[src/rtl/jpeg_byte_stuffer_pkg.sv]
// Shared definitions for the JPEG byte stuffer: FSM state encoding, default
// input word width and the byte values involved in stuffing.
package jpeg_byte_stuffer_pkg;

  localparam int DEFAULT_IN_WIDTH = 32;

  typedef enum logic [1:0] {
    IDLE  = 2'd0,
    EMIT  = 2'd1,
    STUFF = 2'd2
  } state_e;

  localparam logic [7:0] STUFF_TRIGGER = 8'hFF;
  localparam logic [7:0] STUFF_BYTE    = 8'h00;

endpackage

[src/rtl/jpeg_byte_stuffer.sv]
// Serialises queue words MSB-first into a byte queue, inserting 0x00 after
// every 0xFF payload byte; one byte per cycle with same-cycle refill at word ends.
module jpeg_byte_stuffer
  import jpeg_byte_stuffer_pkg::*;
#(
  parameter int IN_WIDTH = DEFAULT_IN_WIDTH
) (
  input  logic                CLK,
  input  logic                RST,
  output logic                IN_PopReq,
  input  logic [IN_WIDTH-1:0] IN_Data,
  input  logic                IN_Empty,
  output logic                OUT_PushReq,
  output logic [7:0]          OUT_Data,
  input  logic                OUT_Full,
  output logic [31:0]         BYTE_COUNT
);

  localparam int NB = IN_WIDTH / 8;
  localparam int KW = (NB > 1) ? $clog2(NB) : 1;
  localparam logic [KW-1:0] LAST_K = KW'(NB - 1);

  state_e              state_q, state_d;
  logic [KW-1:0]       k_q, k_d;
  logic [IN_WIDTH-1:0] word_q, word_d;
  logic [31:0]         count_q, count_d;

  logic [7:0] cur_byte;
  logic       is_last;

  // Byte k of the held word, k = 0 being the most significant byte.
  always_comb begin
    // NOTE: every comb output gets a default first so no path can infer a latch.
    cur_byte = '0;
    for (int i = 0; i < NB; i++) begin
      if (k_q == KW'(i)) cur_byte = word_q[IN_WIDTH-1-8*i -: 8];
    end
  end

  assign is_last = (k_q == LAST_K);

  // Output decode; a pop in EMIT/STUFF only happens in the cycle the word's
  // final byte leaves, which is what allows refill with no bubble.
  always_comb begin
    IN_PopReq   = 1'b0;
    OUT_PushReq = 1'b0;
    OUT_Data    = 8'h00;
    case (state_q)
      IDLE: IN_PopReq = !IN_Empty;
      EMIT: begin
        OUT_Data    = cur_byte;
        OUT_PushReq = !OUT_Full;
        IN_PopReq   = !OUT_Full && is_last && (cur_byte != STUFF_TRIGGER) && !IN_Empty;
      end
      STUFF: begin
        OUT_Data    = STUFF_BYTE;
        OUT_PushReq = !OUT_Full;
        IN_PopReq   = !OUT_Full && is_last && !IN_Empty;
      end
      default: ;
    endcase
    if (RST) begin
      IN_PopReq   = 1'b0;
      OUT_PushReq = 1'b0;
    end
  end

  // Next-state and datapath update. IN_PopReq is only high when the held word
  // is finished, so a pop always means "load new word, restart at k=0".
  always_comb begin
    state_d = state_q;
    k_d     = k_q;
    word_d  = word_q;
    count_d = OUT_PushReq ? count_q + 32'd1 : count_q;
    case (state_q)
      IDLE: begin
        if (IN_PopReq) begin
          word_d  = IN_Data;
          k_d     = '0;
          state_d = EMIT;
        end
      end
      EMIT, STUFF: begin
        if (OUT_PushReq) begin
          if (state_q == EMIT && cur_byte == STUFF_TRIGGER) begin
            state_d = STUFF;
          end else if (!is_last) begin
            k_d     = k_q + KW'(1);
            state_d = EMIT;
          end else if (IN_PopReq) begin
            word_d  = IN_Data;
            k_d     = '0;
            state_d = EMIT;
          end else begin
            k_d     = '0;
            state_d = IDLE;
          end
        end
      end
      default: state_d = IDLE;
    endcase
  end

  always_ff @(posedge CLK) begin
    // NOTE: sequential state uses non-blocking assignments only.
    if (RST) begin
      state_q <= IDLE;
      k_q     <= '0;
      word_q  <= '0;
      count_q <= '0;
    end else begin
      state_q <= state_d;
      k_q     <= k_d;
      word_q  <= word_d;
      count_q <= count_d;
    end
  end

  assign BYTE_COUNT = count_q;

endmodule

[config.mk]
export PLATFORM = asap7
export DESIGN_NAME = jpeg_byte_stuffer
export DESIGN_NICKNAME = d
export VERILOG_FILES = /design/src/rtl/jpeg_byte_stuffer_pkg.sv /design/src/rtl/jpeg_byte_stuffer.sv
export SDC_FILE = /design/constraint.sdc
export NUM_CORES = 1
export LEC_CHECK = 0
export BUFFER_PORTS_ARGS = -buffer_cell BUFx2_ASAP7_75t_R
export CORE_MARGIN = 1.5
export CORE_UTILIZATION = 30
export CORNER = TC
export CTS_CLUSTER_SIZE = 40
export DETAILED_ROUTE_END_ITERATION = 10
export GPL_TIMING_DRIVEN = 0
export SYNTH_ARGS = -nofsm -noshare
export SYNTH_HDL_FRONTEND = slang
export SYNTH_SLANG_ARGS = --single-unit
[constraint.sdc]
# times in ps, capacitances in fF
create_clock -name CLK -period 435 [get_ports CLK]
set_clock_uncertainty 20 [all_clocks]
set_input_delay 65.25 -clock CLK [delete_from_list [all_inputs] [get_ports CLK]]
set_output_delay 65.25 -clock CLK [all_outputs]
set_load 2 [all_outputs]
### After elaboration in Yosys (flattened, before gate mapping)

Cells that the tools add are included.

| storage, ports and cells | value |
|---|---|
| bits of input ports | 36 |
| register bits after elaboration | 68 |
| RAM bits | 0 |
| output and inout port bits | 42 |
| memories kept | 0 |
| bits in latches | 0 |
| bits in read-only memories | 0 |
| logic and storage cells | 56 |

| cells by class | value |
|---|---|
| reductions and logical operators | 14 |
| div/mod/pow operators | 0 |
| magnitude comparators | 0 |
| shift-type cells | 0 |
| equal/unequal tests | 11 |
| bitwise operators | 0 |
| mux-type cells | 25 |
| multipliers | 0 |
| $add $sub $neg | 2 |

Operators with widths:

| cell | number |
|---|---|
| two-way mux 32 bit | 4 |
| case mux 32 bit (2 select lines) | 1 |
| two-way mux 8 bit | 5 |
| adder 32 x 1 -> 32 bit, second input constant | 1 |
| two-way mux 2 bit | 7 |
| equality test 8 bit, second input constant | 1 |
| inequality test 8 bit, second input constant | 1 |
| case mux 2 bit (2 select lines) | 2 |
| AND reduction 4 bit | 2 |
| equality test 2 bit, second input constant | 3 |
| logical AND 1 bit | 5 |
| two-way mux 1 bit | 5 |
| equality test 2 x 1 -> 1 bit, second input constant | 2 |
| logical NOT 2 bit | 2 |
| inequality test 2 x 1 -> 1 bit, second input constant | 2 |
| inequality test 2 bit, second input constant | 2 |
| case mux 1 bit (3 select lines) | 1 |
| adder 2 x 1 -> 2 bit, second input constant | 1 |
| logical NOT 1 bit | 2 |
| AND reduction 2 bit | 1 |
| nonzero test 2 bit | 1 |
| OR reduction 2 bit | 1 |

### Depth between registers and ports, before layout

Gate-level depths: netlist (run 1).

| depth | value |
|---|---|
| depth in word-level cells | 15 |
| depth in mapped cells | 9 |
| gate-level depth less buffers | 6 |

### Worst setup path after synthesis (run 1)

Ideal clock, no wire load.

| path | value |
|---|---|
| path type | flip-flop to output port |
| from | register k_q[1] |
| to | output IN_PopReq |
| stages on the path, launching flop included | 10 |
| data arrival time | 311.7 ps |
| slack | 38.1 ps |
| required time | 349.8 ps |
| cells stage by stage | DFFHQNx1 INVx2 BUFx4f AO211x2 AO22x1 OR5x1 BUFx6f NAND2x2 BUFx4f INVx1 |

| between the ends | value |
|---|---|
| longest elaborated chain between the ends | 10 |

Ends and longest elaborated chain:

| what | line | text |
|---|---|---|
| from (decl) | jpeg_byte_stuffer.sv:24 | `logic [KW-1:0] k_q, k_d;` |
| from (signal assigned) | jpeg_byte_stuffer.sv:113 | `k_q <= k_d;` |
| logical NOT 2 bit | jpeg_byte_stuffer.sv:36 | `if (k_q == KW'(i)) cur_byte = word_q[IN_WIDTH-1-8*i -: 8];` |
| two-way mux 8 bit (4 in a row) | jpeg_byte_stuffer.sv:36 |  |
| inequality test 8 bit | jpeg_byte_stuffer.sv:53 | `IN_PopReq = !OUT_Full && is_last && (cur_byte != STUFF_TRIGGER) && !IN_Empty;` |
| logical AND 1 bit (2 in a row) | jpeg_byte_stuffer.sv:53 |  |
| case mux 1 bit (3 select lines) (*) | jpeg_byte_stuffer.sv:48 | `case (state_q)` |
| two-way mux 1 bit (*) | jpeg_byte_stuffer.sv:62 | `if (RST) begin` |
| to (decl) | jpeg_byte_stuffer.sv:10 | `output logic IN_PopReq,` |

Mark *: on every way between the ends. The rest lies on a longest branch, timed or not.

### Final worst setup path (run 1)

Ends and elaborated chain as after synthesis.

==> results.sh, run 1 <==
export IMPL_timing_fmax_mhz=2160
export IMPL_drive_above_1_share_pct=48.9
export IMPL_synthesis_area_um2=52.6
export IMPL_power_leakage_uw=0.0635
export IMPL_setup_tns_ps=-28.9
export IMPL_hold_path_class="input pin to register"
export IMPL_start_kind="register"
export IMPL_final_cell_mix="BUFx2 (93), INVx1 (70), DFFHQNx1 (67), AO21x1 (37), OA211x2 (33)"
export IMPL_coreArea_um2=171
export IMPL_n_fill_cell=834
export IMPL_worst_slew_pin_slew_ps=103
export IMPL_dpl_hpwl_um=924
export IMPL_synth_warning_count=1
export IMPL_insertion_delay_ps=62
export IMPL_htreeDepth=3
export IMPL_clock_path_buffers=2
export IMPL_drc_errors=0
export IMPL_grt_overflow=0
export IMPL_wl_per_cell_um=1.96
export IMPL_initial_core_util_pct=30.8
export IMPL_crit_fanout=5
export IMPL_setup_ws_ps=-28.9
export IMPL_grt_first_pass_wirelength_um=1860
export IMPL_final_common_cell="BUFx2"
export IMPL_setup_viol=1
export IMPL_synth_cells=403
export IMPL_cts_made_buffers=9
export IMPL_post_route_period_util_pct=107
export IMPL_via_per_inst=6.26
export IMPL_first_global_vias=3757
export IMPL_routed_wl_um=1180
export IMPL_cts_tree="built"
export IMPL_ant_nets=0
export IMPL_antenna_cells=0
export IMPL_crit_arrival_ps=379
export IMPL_syn_to_final_growth_pct=22.8
export IMPL_rsz0062_at_grt="yes"
export IMPL_synth_comb_area_leader="compound AO/OA/AOI/OAI gates"
export IMPL_report_final_slew_viol_count=0
export IMPL_ios=78
export IMPL_numClockSinks=68
export IMPL_crit_type="register to output port"
export IMPL_final_util_pct=37.8
export IMPL_required_ps=350
export IMPL_vias=3773
export IMPL_rows=48
export IMPL_die_area_um2=264
export IMPL_io_buffers=77
export IMPL_power_density_nw_per_um2=6360
export IMPL_period_needed_ps=464
export IMPL_nNetsFinal=538
export IMPL_die_h_um=16.2
export IMPL_syn_nets=439
export IMPL_hold_violations=0
export IMPL_synth_xor_area_share_pct=5.54
export IMPL_die_x_um=16.2
export IMPL_place_congestion=0.545
export IMPL_clk_pin_slew_ps=22
export IMPL_ir_drop_uv=2080
export IMPL_status="complete, but fails checks"
export IMPL_synth_cell_types=30
export IMPL_yosys_area_share_simple_pct=19.1
export IMPL_synth_seq_cells=68
export IMPL_maxCapViolCount=0
export IMPL_grt_max_degree=12
export IMPL_synth_compound_area_share_pct=27.1
export IMPL_synth_adder_area_share_pct=0
export IMPL_cts_root_buf="BUFx4"
export IMPL_grt_usage_pct=5.51
export IMPL_postSynthAreaPerCell_um2=0.130
export IMPL_slew_headroom_pct=67.9
export IMPL_dr_pass1_iters=2
export IMPL_drt_iter0_drc=83
export IMPL_violations="negative setup slack"
export IMPL_critPathCaptureType="output port"
export IMPL_synth_seq_area_share_pct=37.7
==> synthesized netlist by cell type, drive strengths merged <==
cell / instances / area share (%)
AND4: 1 / 0.19
AND2: 36 / 6.1
AND5: 1 / 0.22
OR2: 7 / 1.2
OA211: 33 / 7.3
AO32: 1 / 0.22
AND3: 15 / 2.5
AO211: 16 / 7.1
AOI21: 3 / 0.67
AOI211: 9 / 3.0
AO21: 37 / 6.2
XNOR2: 18 / 5.5
BUF: 25 / 4.4
OR3: 16 / 2.7
OA21: 3 / 0.58
OR4: 12 / 2.3
OAI21: 5 / 1.1
NOR2: 2 / 0.33
OR5: 9 / 2.0
DFFHQN: 68 / 38
AO22: 4 / 1.0
NAND2: 9 / 1.6
INV: 73 / 6.1
==> final cells by class <==
cell class                 count  area (um2)  share of cell area [%]
clock buffer                  15        2.07                    3.21
timing repair buffer          89        6.78                    10.5
inverter                      73        3.25                    5.03
buffer                        24        2.32                    3.59
clock inverter                 1      0.0729                   0.113
tap                           96        2.80                    4.33
multi-input combinational    237        27.5                    42.5
sequential                    68        19.8                    30.7
==> worst max-delay path, stage by stage, from the launching register on <==
cell      delay, ps
DFFHQNx2         79
BUFx6f           29
AND2x4           20
AO211x2          25
AO22x2           29
OR5x1            62
NAND2x2          22
BUFx6f           25
INVx3             7
BUFx6f           16
==> cells by family after synthesis <==
| kind of cell | after synthesis |
|---|---|
| DFF | 68 |
| AOI/OAI and AO/OA | 111 |
| xor gates and xnor gates | 18 |
| buffers and inverters | 98 |
| and+or+nand+nor | 108 |
==> sequential cells by signal (all words and copies together), names as in the netlist <==
register    flops
BYTE_COUNT     32
word_q         32
k_q             2
state_q         2
==> repair_timing <==
action / in CTS / in global routing
setup buffers: 9 / 1
hold buffers: 1 / 0
hold endpoints to repair: 1 / 0
gates resized for setup: 14 / 4
setup endpoints to repair: 1 / 1
cloned: 1 / 0
pin swaps: 2 / 3
==> power by group <==
| part | internal (uW) | switching [uW] |
|---|---|---|
| logic | 32.0 | 24.2 |
| registers | 193 | 5.46 |
| clock network | 90.5 | 65.3 |
==> path summary, 6_finish.rpt <==
check	from	to	slack (ps)	cells past startpoint
worst max-delay path	k_q[1]	IN_PopReq	-29	9
worst min-delay path	IN_Data[27]	word_q[27]	13	2
worst min register to register	BYTE_COUNT[22]	BYTE_COUNT[22]	49	2
worst max register to register	k_q[1]	word_q[25]	18	11
==> metrics by stage <==
step                      cells  cell area, um2  total power (uW)  setup slack, ps  hold slack (ps)
after global routing        603            64.6               422            -43.7             8.03
final                       603            64.6               411            -28.9             12.7
after detailed placement    576            61.0               259            -9.02             49.2
after CTS                   603            64.5               413            -35.5             10.8
after global placement      576            61.0               259            -9.62             49.2
after floorplan             403            52.6               246             38.1             40.0
==> layer usage <==
metal	wire length, um	vias to the layer above	global-route usage (%)
M6	0	0	0
M3	543	181	10.7
M5	52	0	1.77
M7	0	-	0
M4	101	44	2.57
M2	480	1977	11.8
M1	-	1571	-
Power figures use the tool's default switching activity.
==> run 2, diff against run 1 <==
SETUP_SLACK_MARGIN = 5.0   (was not set)
clock period = 450 ps   (was 435 ps; I/O delays follow)
==> results.sh, run 2 (synthesized netlist as in run 1, its figures left out) <==
export IMPL_status="complete, but fails checks"
export IMPL_violations="negative setup slack"
export IMPL_rsz0062_at_grt="yes"
export IMPL_start_kind="register"
export IMPL_clk_pin_slew_ps=22
export IMPL_slew_headroom_pct=67.4
export IMPL_crit_fanout=5
export IMPL_htreeDepth=3
export IMPL_nNetsFinal=538
export IMPL_vias=3765
export IMPL_grt_overflow=0
export IMPL_drt_iter0_drc=68
export IMPL_place_congestion=0.545
export IMPL_crit_type="register to output port"
export IMPL_cp_cell_sequence="BUFx3, AND2x4, AO211x2, AO22x2, OR5x1, BUFx6f, NAND2x2, BUFx6f, INVx3, BUFx6f"
export IMPL_die_x_um=16.2
export IMPL_initial_core_util_pct=30.8
export IMPL_p_clk_share_pct=37.9
export IMPL_slowest_delay_ps=75
export IMPL_endpoint="IN_PopReq"
export IMPL_ios=78
export IMPL_crit_reg2reg_launch="k_q[1]"
export IMPL_grt_first_pass_wirelength_um=1860
export IMPL_cts_root_buf="BUFx4"
export IMPL_crit_arrival_ps=382
export IMPL_antenna_cells=0
export IMPL_report_final_slew_viol_count=0
export IMPL_final_util_pct=37.8
export IMPL_post_route_period_util_pct=104
export IMPL_grt_max_degree=12
export IMPL_stdcell_count=603
export IMPL_placed_cells=576
export IMPL_critPathMostFrequentCell="BUFx6f"
export IMPL_dpl_hpwl_um=924
export IMPL_coreArea_um2=171
export IMPL_ir_drop_uv=2010
export IMPL_grt_usage_pct=5.51
export IMPL_pwr_share_comb_pct=13.6
export IMPL_critPathCaptureType="output port"
export IMPL_power_leakage_uw=0.0634
export IMPL_drive_above_1_share_pct=48.9
export IMPL_clock_path_buffers=2
export IMPL_dr_pass1_iters=2
export IMPL_wl_per_cell_um=1.96
export IMPL_swShare_pct=23.1
export IMPL_cts_made_buffers=9
export IMPL_drc_errors=0
export IMPL_rows=48
export IMPL_n_fill_cell=838
export IMPL_numClockSinks=68
export IMPL_r2r_cells=11
export IMPL_cts_tree="built"
export IMPL_first_global_vias=3757
export IMPL_required_ps=363
export IMPL_r2r_end="word_q[25]"
export IMPL_final_cell_area_um2=64.5
export IMPL_p_sw_uw=91.5
export IMPL_ant_nets=0
export IMPL_die_area_um2=264
export IMPL_reg2reg_setup_slack_ps=44
export IMPL_whs_ps=15.0
export IMPL_maxCapViolCount=0
export IMPL_insertion_delay_ps=62
export IMPL_via_per_inst=6.24
export IMPL_final_cell_mix="BUFx2 (93), INVx1 (70), DFFHQNx1 (67), AO21x1 (37), OA211x2 (33)"
export IMPL_setup_viol=1
export IMPL_wl_m4_um=101
export IMPL_setup_ws_ps=-19.9
export IMPL_wl_m3_um=545
export IMPL_hold_violations=0
export IMPL_io_buffers=77
export IMPL_seqPwrFrac_pct=48.5
export IMPL_crit_start="k_q[1]"
export IMPL_crit_slowest_cell="DFFHQNx2"
export IMPL_final_common_cell="BUFx2"
export IMPL_worst_slew_pin_slew_ps=104
export IMPL_timing_fmax_mhz=2130
export IMPL_syn_to_final_growth_pct=22.7
export IMPL_routed_wl_um=1180
export IMPL_period_needed_ps=470
export IMPL_intPower_uw=305
export IMPL_power_density_nw_per_um2=6150
export IMPL_hold_path_class="input pin to register"
export IMPL_wl_m2_um=481
export IMPL_dpl_instance_area_um2=61.0
export IMPL_die_h_um=16.2
==> run 2: layer usage <==
layer  track usage, %  share of wire (%)
M2               11.8                 41
M3               10.7                 46
M4               2.57                8.6
M5               1.77                4.4
M6                  0                  0
M7                  0                  0
==> run 2: power groups by stage <==
stage	clock network [uW]	logic, uW	registers, uW
floorplan	0	39.7	198
global placement	0	50.6	200
detailed placement	0	51.0	200
CTS	153	54.3	192
global route	159	57.0	193
finish	150	54.0	192
==> run 2: worst min-delay path by stage <==
stage                        start        endpoint  slack, ps  cells past startpoint
floorplan                      RST      state_q[1]         42                      1
global placement    BYTE_COUNT[22]  BYTE_COUNT[22]         49                      2
detailed placement  BYTE_COUNT[22]  BYTE_COUNT[22]         49                      2
CTS                    IN_Data[27]      word_q[27]         13                      2
global route           IN_Data[26]      word_q[26]         10                      2
finish                 IN_Data[27]      word_q[27]         15                      2
==> run 2: what timing repair did <==
action                                 CTS  global route
resized for setup                       14             1
hold buffers                             1             0
setup endpoints to repair                1             1
cloned                                   1             0
setup buffers                            9             0
endpoints found under the hold margin    1             0
pin swaps                                2             0
==> run 2: cell type report <==
class | count | area, um2 | share of cell area (%)
inverters | 73 | 3.25 | 5.04
plain buffers | 25 | 2.41 | 3.73
repair buffers | 88 | 6.63 | 10.3
flip-flops and latches | 68 | 19.8 | 30.8
multi-input cells | 237 | 27.5 | 42.5
clock buffers | 15 | 2.07 | 3.21
clock inverters | 1 | 0.0729 | 0.113
well taps | 96 | 2.80 | 4.34
==> run 2: critical path, delay by kind of cell (launching register included) <==
family	cells	cell delay, ps
buffers and inverters	5	102
DFF	1	75
and+or+nand+nor	3	88
AOI/OAI and AO/OA	2	51
==> run 2: per-stage QoR <==
step                power, uW  TNS [ps]  worst slack (ps)
finish                    397     -19.9             -19.9
global placement          250         0              3.13
CTS                       400     -22.8             -22.8
floorplan                 238         0              50.8
global route              408     -35.5             -35.5
detailed placement        251         0              3.73
==> run 3, diff against run 2 <==
CTS_BUF_LIST = BUFx4_ASAP7_75t_R   (was not set)
clock period = 440 ps   (was 450 ps; I/O delays follow)
==> results.sh, run 3 (synthesized netlist as in run 1, its figures left out) <==
export IMPL_dr_pass1_iters=3
export IMPL_die_area_um2=264
export IMPL_drc_errors=0
export IMPL_timing_fmax_mhz=2120
export IMPL_final_util_pct=37.5
export IMPL_dpl_hpwl_um=924
export IMPL_die_x_um=16.2
export IMPL_violations="negative setup slack"
export IMPL_critPathMostFrequentCell="BUFx6f"
export IMPL_rows=48
export IMPL_grt_overflow=0
export IMPL_power_density_nw_per_um2=5650
export IMPL_nNetsFinal=539
export IMPL_swShare_pct=26.0
export IMPL_rsz0062_at_grt="yes"
export IMPL_clk_pin_slew_ps=22
export IMPL_ios=78
export IMPL_place_congestion=0.545
export IMPL_maxCapViolCount=0
export IMPL_worst_slew_pin_slew_ps=106
export IMPL_insertion_delay_ps=63
export IMPL_io_buffers=77
export IMPL_crit_family="buffers and inverters"
export IMPL_setup_ws_ps=-32.0
export IMPL_stdcell_count=604
export IMPL_seqPwrFrac_pct=54.3
export IMPL_die_h_um=16.2
export IMPL_syn_to_final_growth_pct=21.7
export IMPL_htreeDepth=3
export IMPL_placed_cells=576
export IMPL_drt_iter0_drc=81
export IMPL_period_needed_ps=472
export IMPL_crit_arrival_ps=386
export IMPL_coreArea_um2=171
export IMPL_hold_violations=0
export IMPL_grt_max_degree=12
export IMPL_hold_path_class="input pin to register"
export IMPL_crit_type="register to output port"
export IMPL_slew_headroom_pct=66.9
export IMPL_numClockSinks=68
export IMPL_initial_core_util_pct=30.8
export IMPL_clock_path_buffers=2
export IMPL_ir_drop_uv=1840
export IMPL_grt_usage_pct=5.51
export IMPL_n_fill_cell=840
export IMPL_intPower_uw=268
export IMPL_critPathCaptureType="output port"
export IMPL_vias=3762
export IMPL_start_kind="register"
export IMPL_p_sw_uw=94.2
export IMPL_cts_root_buf="BUFx4"
export IMPL_path_buf_inv=5
export IMPL_drive_above_1_share_pct=49.0
export IMPL_final_cell_mix="BUFx2 (92), INVx1 (70), DFFHQNx1 (67), AO21x1 (37), OA211x2 (33)"
export IMPL_setup_viol=1
export IMPL_p_clk_share_pct=30.3
export IMPL_required_ps=354
export IMPL_report_final_slew_viol_count=0
export IMPL_final_common_cell="BUFx2"
export IMPL_crit_slowest_cell="DFFHQNx2"
export IMPL_first_global_vias=3729
export IMPL_cts_tree="built"
export IMPL_power_leakage_uw=0.0627
export IMPL_ant_nets=0
export IMPL_cts_made_buffers=9
export IMPL_status="complete, but fails checks"
export IMPL_pwr_share_comb_pct=15.3
export IMPL_antenna_cells=0
export IMPL_wl_per_cell_um=1.94
export IMPL_via_per_inst=6.23
export IMPL_cp_cell_sequence="BUFx6f, AND2x4, AO211x2, AO22x2, OR5x1, BUFx6f, NAND2x2, BUFx6f, INVx3, BUFx6f"
export IMPL_p_total_uw=362
export IMPL_post_route_period_util_pct=107
export IMPL_grt_first_pass_wirelength_um=1850
export IMPL_slowest_delay_ps=79
export IMPL_routed_wl_um=1170
export IMPL_crit_fanout=5
## run 3: changes by cell type in the layout (fill, tap and decap cells not counted), sizes merged
cell  delta
INV      +5
BUF      -4
## run 3: through the flow
step	setup WS [ps]	setup TNS, ps	hold WS (ps)	area, um2
2_1_floorplan	42.3	0	40.7	52.6
3_3_place_gp	-5.37	-5.37	49.2	61.0
3_5_place_dp	-4.77	-4.77	49.2	61.0
4_1_cts	-31.7	-31.7	11.1	63.8
5_1_grt	-45.7	-45.7	8.04	64.0
6_report	-32.0	-32.0	12.8	64.0
## run 3: cell type report
class,instances,area (um2),share of cell area [%]
Multi-Input combinational cell,237,27.5,42.9
Sequential cell,68,19.8,31.0
Timing Repair Buffer,89,6.78,10.6
Inverter,73,3.25,5.08
Tap cell,96,2.80,4.37
Buffer,25,2.46,3.85
Clock buffer,10,1.02,1.59
Clock inverter,6,0.394,0.615
## run 3: path summary, 6_finish.rpt
check / start / to / slack (ps) / cells past startpoint
setup reg to reg: k_q[1] / word_q[25] / 16 / 12
setup / recovery: k_q[1] / IN_PopReq / -32 / 10
hold / removal: IN_Data[27] / word_q[27] / 13 / 2
hold reg to reg: BYTE_COUNT[22] / BYTE_COUNT[22] / 49 / 2
## run 3: worst reg2reg max path: stages, from the launching register on
cell	delay, ps
DFFHQNx2	79
BUFx6f	31
AND2x4	20
AO211x2	25
AO22x2	29
OR5x1	54
BUFx6f	23
NAND2x2	14
BUFx3	23
BUFx3	15
BUFx3	22
BUFx4f	26
OA211x2	30
## run 3: layer usage
metal,vias to the layer above,routed length (um),GRT usage (%)
M3,182,537,10.6
M2,1967,479,11.8
M6,0,0,0
M1,1573,-,-
M7,-,0,0
M5,0,50,1.54
M4,40,107,2.93
## run 3: repair_timing
action,CTS,global route
setup buffers,9,1
pin swaps,2,2
hold buffers,1,0
gates cloned,1,0
hold endpoints to repair,1,0
gates resized for setup,14,4
setup endpoints to repair,1,1
## run 3: power groups by stage
stage / registers [uW] / clock network [uW] / logic, uW
after detailed placement: 204 / 0 / 52.1
final: 197 / 110 / 55.5
after global placement: 204 / 0 / 51.7
after CTS: 197 / 112 / 55.4
after floorplan: 203 / 0 / 40.7
after global routing: 197 / 118 / 58.5
